[src/rtl/dp_sequencer_if.sv]
// dp_sequencer_if
// Instruction-memory fetch bus between the sequencer and instruction memory.
//   imem_req   : fetch request, driven by the sequencer (master)
//   imem_ack   : acknowledge, driven by memory (slave)
//   imem_rdata : 16-bit instruction word, valid when imem_ack=1
interface dp_sequencer_if;
  logic        imem_req;
  logic        imem_ack;
  logic [15:0] imem_rdata;

  modport master (output imem_req, input imem_ack, input imem_rdata);
  modport slave  (input imem_req, output imem_ack, output imem_rdata);
endinterface

[src/rtl/dp_sequencer.sv]
// dp_sequencer
// Multi-cycle control FSM for the 4-bit datapath (PC, 4x4 register file, ALU).
// Fetches an instruction over the imem bus, latches it in IR, then walks
// DECODE -> READ -> EXEC -> WB, driving register-file and ALU controls.
// Ports:
//   clk, rst    : clock and synchronous active-high reset
//   start       : begin execution (sampled only in IDLE)
//   imem        : fetch bus (master side: imem_req out, imem_ack/imem_rdata in)
//   ir          : instruction register
//   rf_rw       : register file control, 1=read 0=write
//   alu_op      : ALU operation, alu_sub : subtract select
//   pc_inc      : one-cycle PC increment pulse
//   busy        : executing (FETCH..WB)
//   halted      : halt executed (sticky), error : fetch timeout (sticky)
//   instr_count : retired instructions, saturating
module dp_sequencer #(
  parameter int TIMEOUT = 15,
  parameter int COUNT_W = 8
) (
  input  logic               clk,
  input  logic               rst,
  input  logic               start,
  dp_sequencer_if.master     imem,
  output logic [15:0]        ir,
  output logic               rf_rw,
  output logic [1:0]         alu_op,
  output logic               alu_sub,
  output logic               pc_inc,
  output logic               busy,
  output logic               halted,
  output logic               error,
  output logic [COUNT_W-1:0] instr_count
);

  typedef enum logic [2:0] {
    S_IDLE   = 3'd0,
    S_FETCH  = 3'd1,
    S_DECODE = 3'd2,
    S_READ   = 3'd3,
    S_EXEC   = 3'd4,
    S_WB     = 3'd5,
    S_HALT   = 3'd6,
    S_ERROR  = 3'd7
  } state_t;

  localparam logic [7:0]         TIMEOUT_LAST = 8'(TIMEOUT - 1);
  localparam logic [COUNT_W-1:0] COUNT_MAX    = '1;

  state_t     state, state_next;
  logic [7:0] timeout_cnt;

  always_ff @(posedge clk) begin
    if (rst) state <= S_IDLE;
    else     state <= state_next;
  end

  // An ack on the last allowed FETCH cycle is checked first so it beats the timeout.
  always_comb begin
    state_next = state;
    case (state)
      S_IDLE:   if (start) state_next = S_FETCH;
      S_FETCH: begin
        if (imem.imem_ack)                   state_next = S_DECODE;
        else if (timeout_cnt == TIMEOUT_LAST) state_next = S_ERROR;
      end
      S_DECODE: state_next = ir[15] ? S_HALT : S_READ;
      S_READ:   state_next = S_EXEC;
      S_EXEC:   state_next = S_WB;
      S_WB:     state_next = S_FETCH;
      S_HALT:   state_next = S_HALT;
      S_ERROR:  state_next = S_ERROR;
      default:  state_next = S_IDLE;
    endcase
  end

  // The timeout counter is held at zero outside FETCH, which clears it on every entry.
  always_ff @(posedge clk) begin
    if (rst) begin
      ir          <= '0;
      timeout_cnt <= '0;
      alu_op      <= '0;
      alu_sub     <= 1'b0;
      instr_count <= '0;
    end else begin
      if (state == S_FETCH && !imem.imem_ack) timeout_cnt <= timeout_cnt + 8'd1;
      else                                    timeout_cnt <= '0;

      if (state == S_FETCH && imem.imem_ack) ir <= imem.imem_rdata;

      if (state == S_DECODE) begin
        alu_op  <= ir[7:6];
        alu_sub <= ir[8];
      end

      if (state == S_WB && instr_count != COUNT_MAX) instr_count <= instr_count + 1'b1;
    end
  end

  // Moore outputs decoded from the state register and IR only.
  always_comb begin
    imem.imem_req = (state == S_FETCH);
    rf_rw         = !(state == S_WB && !ir[14]);
    pc_inc        = (state == S_WB);
    busy          = (state == S_FETCH) || (state == S_DECODE) || (state == S_READ) ||
                    (state == S_EXEC)  || (state == S_WB);
    halted        = (state == S_HALT);
    error         = (state == S_ERROR);
  end

endmodule

[src/flat_wrapper.sv]
// flat-port wrapper written by rule: the top's interface ports become plain ports
module dp_sequencer_flat 
#(
  parameter int TIMEOUT = 15,
  parameter int COUNT_W = 8
)
  (clk, rst, start, ir, rf_rw, alu_op, alu_sub, pc_inc, busy, halted, error, instr_count, imem_imem_req, imem_imem_ack, imem_imem_rdata);
  dp_sequencer_if imem_i ();
  input  logic clk;
  input  logic rst;
  input  logic start;
  output logic [15:0] ir;
  output logic rf_rw;
  output logic [1:0] alu_op;
  output logic alu_sub;
  output logic pc_inc;
  output logic busy;
  output logic halted;
  output logic error;
  output logic [COUNT_W-1:0] instr_count;
  output wire logic [$bits(imem_i.imem_req)-1:0] imem_imem_req;
  input wire logic [$bits(imem_i.imem_ack)-1:0] imem_imem_ack;
  input wire logic [$bits(imem_i.imem_rdata)-1:0] imem_imem_rdata;
  assign imem_imem_req = imem_i.imem_req;
  assign imem_i.imem_ack = imem_imem_ack;
  assign imem_i.imem_rdata = imem_imem_rdata;
  dp_sequencer #(.TIMEOUT(TIMEOUT), .COUNT_W(COUNT_W)) u_core (.clk(clk), .rst(rst), .start(start), .imem(imem_i), .ir(ir), .rf_rw(rf_rw), .alu_op(alu_op), .alu_sub(alu_sub), .pc_inc(pc_inc), .busy(busy), .halted(halted), .error(error), .instr_count(instr_count));
endmodule
[config.mk]
export PLATFORM = ihp-sg13g2
export DESIGN_NAME = dp_sequencer_flat
export DESIGN_NICKNAME = d
export VERILOG_FILES = /design/src/rtl/dp_sequencer_if.sv /design/src/rtl/dp_sequencer.sv /design/src/flat_wrapper.sv
export SDC_FILE = /design/constraint.sdc
export NUM_CORES = 1
export LEC_CHECK = 0
export BUFFER_PORTS_ARGS = -buffer_cell sg13g2_buf_2
export CAP_MARGIN = 15
export CORE_UTILIZATION = 54
export CTS_CLUSTER_SIZE = 6
export DETAILED_ROUTE_END_ITERATION = 8
export PLACE_DENSITY = 0.82
export SKIP_CTS_REPAIR_TIMING = 1
export SLEW_MARGIN = 20
export SYNTH_ARGS = -nofsm -noshare
export SYNTH_HDL_FRONTEND = slang
export SYNTH_SLANG_ARGS = --single-unit
[constraint.sdc]
create_clock -name clk -period 2.7 [get_ports clk]
set_input_delay 0 -clock clk [delete_from_list [all_inputs] [get_ports clk]]
set_output_delay 0 -clock clk [all_outputs]
set_load 0.01 [all_outputs]
==> impl_metrics.ini, run 1 <==
[synthesis]
synth.distinct_cells = 31
syn-instance-count = 197
postSynthAreaPerCell_um2 = 17.2
yosys_register_bits = 38
yosys_warnings = 1
ys_seq_area_share_pct = 54.9
synth_flop_cell = dfrbpq_1
synthesis.area_um2 = 3390

[setup_path]
r2r_cells = 6
worst-path-max-fanout = 8
path_class = reg -> reg
crit_path_top_delay_cell = buf_1
cpMostUsedCell = buf_1
path_cells = nand2b_2 > nor3_2 > buf_1 > buf_1 > nand2_1 > a21oi_1
critPathRequiredTime_ps = 2790
start_kind = register
cpPeakStageDelay_ps = 250
worst-endpoint-arrival_ps = 1420
worstSetupEndpointType = register

[timing]
finalWorstSetupSlack_ps = 1370
max_freq_mhz = 750
post-route-period-util_pct = 49.4
worstMarginPinSlew_ps = 292
rsz0062_at_grt = false
slew_violations = 0
relSlewSlack_pct = 88.4
period_needed_ps = 1330
finalHoldViolCount = 0
clock_skew_ps = 5.88
finalSetupViolations = 0
drv_fanout = 0
tns_ps = 0

[min_path]
holdPathStages = 4
holdCritPathClass = in -> reg

[global_route]
grt_pass1_wl_um = 9840
antenna_found_initial = 0
grtUsagemetal2_pct = 18.1
grt-busiest-layer = Metal2
grtUsagemetal4_pct = 0
metal3_usage_pct = 10.5
grt_use_total_pct = 6.92
first_global_vias = 1584
grt-ovfl-total = 0
grt_start_max_net_pins = 9

[route]
via_count = 1616
drt_iter0_drc = 81
ant_nets = 0
dr.pass1.iters = 4
wirelength_um = 6830
avgViaCountPerCell = 5.11
wl_per_cell_um = 21.6
drc = 0

[power]
leakagePower_nw = 113
ir_drop_v = 0.00288
power_density_nw_per_um2 = 255
power_mw = 1.16

[layout]
multi_input_area_um2 = 1400
num_antenna_cells = 0
regArea_um2 = 1860
fin_nets = 336
fillCellCount = 267
drive_above_1_share_pct = 27.2
syn_to_final_growth_pct = 34.0

[cts]
insertion_delay_ps = 220
cts_buffer_depth = 2
cts.sinks = 38
numCtsBuffers = 9
cts-htree-levels = 3
cts_tree = done
cts_root_buffer = buf_4
clk_pin_slew_worst_paths_ps = 40

[placement]
dp_slack_ps = 1390
gp_congestion = 0.500
dpl.hpwl_um = 4910
io_buffers = 52

[floorplan]
taps = 0
core_area_um2 = 5950
die_area_um2 = 13100
die_w_um = 114
io_pins = 53
rows = 20
start_util_pct = 57.0
fp.dieH_um = 114

[outcome]
status = completed

[run]
cap_violations = 0
==> layout by cell type (no fill, tap or decap) <==
cell,count
inv_1,10
and3_1,2
nand2_1,35
and4_1,3
a21oi_2,10
nand2b_1,5
nor2_2,1
nor3_2,2
or2_1,3
o21ai_1,5
xnor2_1,2
nand2_2,10
dlygate4sd3_1,17
and2_1,3
xor2_1,5
nand2b_2,2
nand3_1,2
nor4_1,1
buf_4,9
buf_2,52
nor2_1,11
mux2_1,1
nor3_1,9
or4_1,1
a21o_1,1
nor2b_1,4
buf_1,10
nand4_1,4
tiehi,38
a21oi_1,18
dfrbpq_1,38
nand3b_1,2
==> critical path: cells and delay by family (launching register included) <==
| family | cells | cell delay, ps |
|---|---|---|
| compound gates | 1 | 80 |
| buf+inv | 2 | 490 |
| flops | 1 | 240 |
| simple gates | 3 | 400 |
==> cell usage after synthesis (3+ instances only) <==
cell type   n  area share, %
nand2_1    35            7.5
nand4_1     4            1.3
dfrbpq_1   38             55
buf_2       3           0.80
nor2b_1     4            1.1
nor2_1     11            2.4
or2_1       3           0.80
buf_1       4           0.86
and2_1      3           0.80
nand2b_1    5            1.3
inv_1       8            1.3
and4_1      3            1.3
a21oi_2    10            4.3
o21ai_1     5            1.3
a21oi_1    18            4.8
xor2_1      5            2.1
nor3_1      9            2.4
nand2_2    10            3.2
==> stage by stage <==
| stage | hold WS (ps) | cell area, µm² | utilization (%) | cells |
|---|---|---|---|---|
| after floorplan | 99.2 | 3660 | - | 234 |
| after global placement | 167 | 4130 | 69.3 | 288 |
| after detailed placement | 171 | 4130 | 69.3 | 288 |
| after CTS | -66.6 | 4270 | 71.7 | 299 |
| after global routing | 45.0 | 4550 | 76.4 | 316 |
| final | 36.3 | 4550 | 76.4 | 316 |
==> cell families (layout without fill, tap and decap cells) <==
| family | after synthesis | count (layout) | synth area share [%] |
|---|---|---|---|
| flip-flops | 38 | 38 | 54.9 |
| XOR/XNOR | 7 | 7 | 2.99 |
| buffers and inverters | 16 | 98 | 3.64 |
| AO/OA/AOI/OAI | 34 | 34 | 10.8 |
| other | 1 | 38 | 0.214 |
| multiplexers | 1 | 1 | 0.535 |
| AND/OR/NAND/NOR | 100 | 100 | 27.0 |
==> registers in the layout (all words and copies together), names as in the netlist <==
signal and flops:
u_core.alu_sub 1, u_core.ir 16, u_core.state 3, u_core.alu_op 2, u_core.timeout_cnt 8, u_core.instr_count 8
==> power breakdown <==
group          switching (mW)  internal, mW
logic                  0.0610        0.0526
clock network           0.123         0.124
registers              0.0121         0.786
==> final timing paths <==
| path | slack, ps | to | from |
|---|---|---|---|
| worst min-delay path | 40 | u_core.state[0] | imem_imem_ack |
| worst max register to register | 1370 | u_core.ir[9] | u_core.state[2] |
| worst min register to register | 310 | u_core.ir[10] | u_core.ir[10] |
| worst max-delay path | 1370 | u_core.ir[9] | u_core.state[2] |
==> cell type report <==
type,instances,area share (%)
tie,38,6.07
sequential,38,41.0
clock buffer,9,2.87
clock inverter,2,0.240
multi-input combinational,142,30.8
timing repair buffer,79,18.1
inverter,8,0.958
==> per-layer routing <==
| layer | part of all wire [%] | wire length, µm | vias up |
|---|---|---|---|
| Metal1 | - | - | 887 |
| Metal5 | 0 | 0 | - |
| Metal4 | 3.1 | 211 | 0 |
| Metal2 | 58 | 3950 | 694 |
| Metal3 | 39 | 2670 | 35 |
(Power assumes the default switching activity.)
==> inputs of run 2 (changes only) <==
- ABC_AREA: not set -> 1
- CORE_UTILIZATION: 54 -> 48
- PLACE_DENSITY: 0.82 -> 0.78
- clock period: 2.7 -> 1.15 ns (I/O delays scaled with it)
==> impl_metrics.ini, run 2 <==
[placement]
dp_slack_ps = 101
dpl_cell_area_um2 = 4090
gp_congestion = 0.472
io_buffers = 52
dpl.hpwl_um = 4940
dp_cells = 307

[synthesis]
yosysTopAreaCellShare_pct = 56.3
yosys_warnings = 1
postSynthAreaPerCell_um2 = 15.7
yosys_register_bits = 38
synth.distinct_cells = 23
synth_common_cells = 38 x dfrbpq_1, 35 x inv_1, 23 x a21oi_1
synth_most_common_cell = dfrbpq_1
ys_seq_area_share_pct = 56.3
netlist_top_cells_area = dfrbpq_1 56%, a21oi_1 6.3%, inv_1 5.8%, o21ai_1 5.5%, nor2_1 4.6%
synthesis.area_um2 = 3300
synth_flop_cell = dfrbpq_1
syn-instance-count = 211
yosysTopAreaCell = dfrbpq_1

[outcome]
status = completed

[floorplan]
start_util_pct = 50.4
fp.dieH_um = 118
taps = 0
die_w_um = 118
core_area_um2 = 6550
die_area_um2 = 13900
rows = 21
io_pins = 53

[cts]
cts_tree = done
clk_pin_slew_worst_paths_ps = 40
insertion_delay_ps = 220
cts-htree-levels = 3
cts.sinks = 38
cts_root_buffer = buf_4
numCtsBuffers = 9
cts_buffer_depth = 2

[route]
wirelength_um = 6420
ant_nets = 0
wl_per_cell_um = 19.2
drc = 0
dr.pass1.iters = 4
drt_iter0_drc = 60
via_count = 1714
avgViaCountPerCell = 5.13

[timing]
finalWorstSetupSlack_ps = 87.6
clock_skew_ps = 3.15
rsz0062_at_grt = false
post-route-period-util_pct = 92.4
finalHoldViolCount = 0
slew_violations = 0
period_needed_ps = 1060
max_freq_mhz = 941
drv_fanout = 0
tns_ps = 0
relSlewSlack_pct = 91.8
whs_ps = 4.46
finalSetupViolations = 0
worstMarginPinSlew_ps = 206

[power]
power_density_nw_per_um2 = 686
leakagePower_nw = 153
ir_drop_v = 0.00522
power_mw = 3.09

[setup_path]
critPathRequiredTime_ps = 1240
start_kind = register
worst-endpoint-arrival_ps = 1150
worst-path-max-fanout = 8
r2r_slack_ps = 90
path_class = reg -> reg
worstSetupEndpointType = register

[layout]
final_cells = 334
layout_common_cells = 53 x buf_2, 38 x dfrbpq_1, 38 x tiehi, 37 x inv_1, 23 x a21oi_1
final_common_cell = buf_2
regMostFlops = u_core.ir
reg_top3 = u_core.ir (16), u_core.instr_count (8), u_core.timeout_cnt (8)
multi_input_area_um2 = 1190
postLayoutCoreUtil_pct = 68.8
largest_reg_flops = 16
fillCellCount = 320
num_antenna_cells = 0
fin_nets = 354
regArea_um2 = 1860
syn_to_final_growth_pct = 36.5
drive_above_1_share_pct = 23.1
fin_area_um2 = 4510

[min_path]
holdCritPathClass = in -> reg

[global_route]
grt-ovfl-total = 0
antenna_found_initial = 0
grt_use_total_pct = 6.32
grt_pass1_wl_um = 9740
grt_start_max_net_pins = 9
first_global_vias = 1604

[run]
cap_violations = 0
-- run 2: cell count changes after synthesis, sizes merged, moves of 5 or more --
| cell | before | now |
|---|---|---|
| o21ai | 5 | 20 |
| nor3 | 11 | 16 |
| inv | 8 | 37 |
| nor2 | 12 | 21 |
| xor2 | 5 | 0 |
| nand2b | 7 | 2 |
| nand3 | 2 | 7 |
| nand2 | 45 | 23 |
-- run 2: where the power goes --
group	switching, mW	total (mW)	internal [mW]
combinational	0.266	0.476	0.211
sequential	0.0619	2.03	1.97
clock	0.291	0.583	0.292
total	0.619	3.09	2.47
-- run 2: metal layers --
layer	track usage, %	wire length, µm	vias up	part of all wire, %
Metal2	17.5	3800	747	59
Metal1	-	-	921	-
Metal3	8.84	2400	46	37
Metal4	0.103	211	0	3.3
Metal5	0	0	-	0
-- run 2: logic make-up after synthesis --
kind of cell           share of synthesized area, %
buffers and inverters                          7.80
XOR/XNOR                                       1.76
AND/OR/NAND/NOR                                20.0
AO/OA/AOI/OAI                                  13.9
flip-flops                                     56.3
other                                         0.220
-- run 2: layout make-up --
class                           instances  area share (%)
Sequential cell                        38            41.3
Multi-Input combinational cell        129            26.4
Inverter                               37            4.63
Clock inverter                          2           0.241
Tie cell                               38            6.12
Clock buffer                            9            2.90
Timing Repair Buffer                   81            18.4
-- run 2: path summary, 6_finish.rpt --
check | from | endpoint | depth (start not counted)
worst max register to register | u_core.state[2] | u_core.ir[4] | 7
worst min-delay path | imem_imem_rdata[15] | u_core.ir[15] | 3
worst min register to register | u_core.timeout_cnt[0] | u_core.timeout_cnt[0] | 1
worst max-delay path | u_core.state[2] | u_core.ir[4] | 7
-- run 2: worst max-delay path, stage by stage, from the launching register on --
cell and delay, ps:
dfrbpq_1 230, inv_4 50, nand2_2 70, nor2_1 110, nand2_2 110, buf_1 160
o21ai_1 140, a21oi_1 70
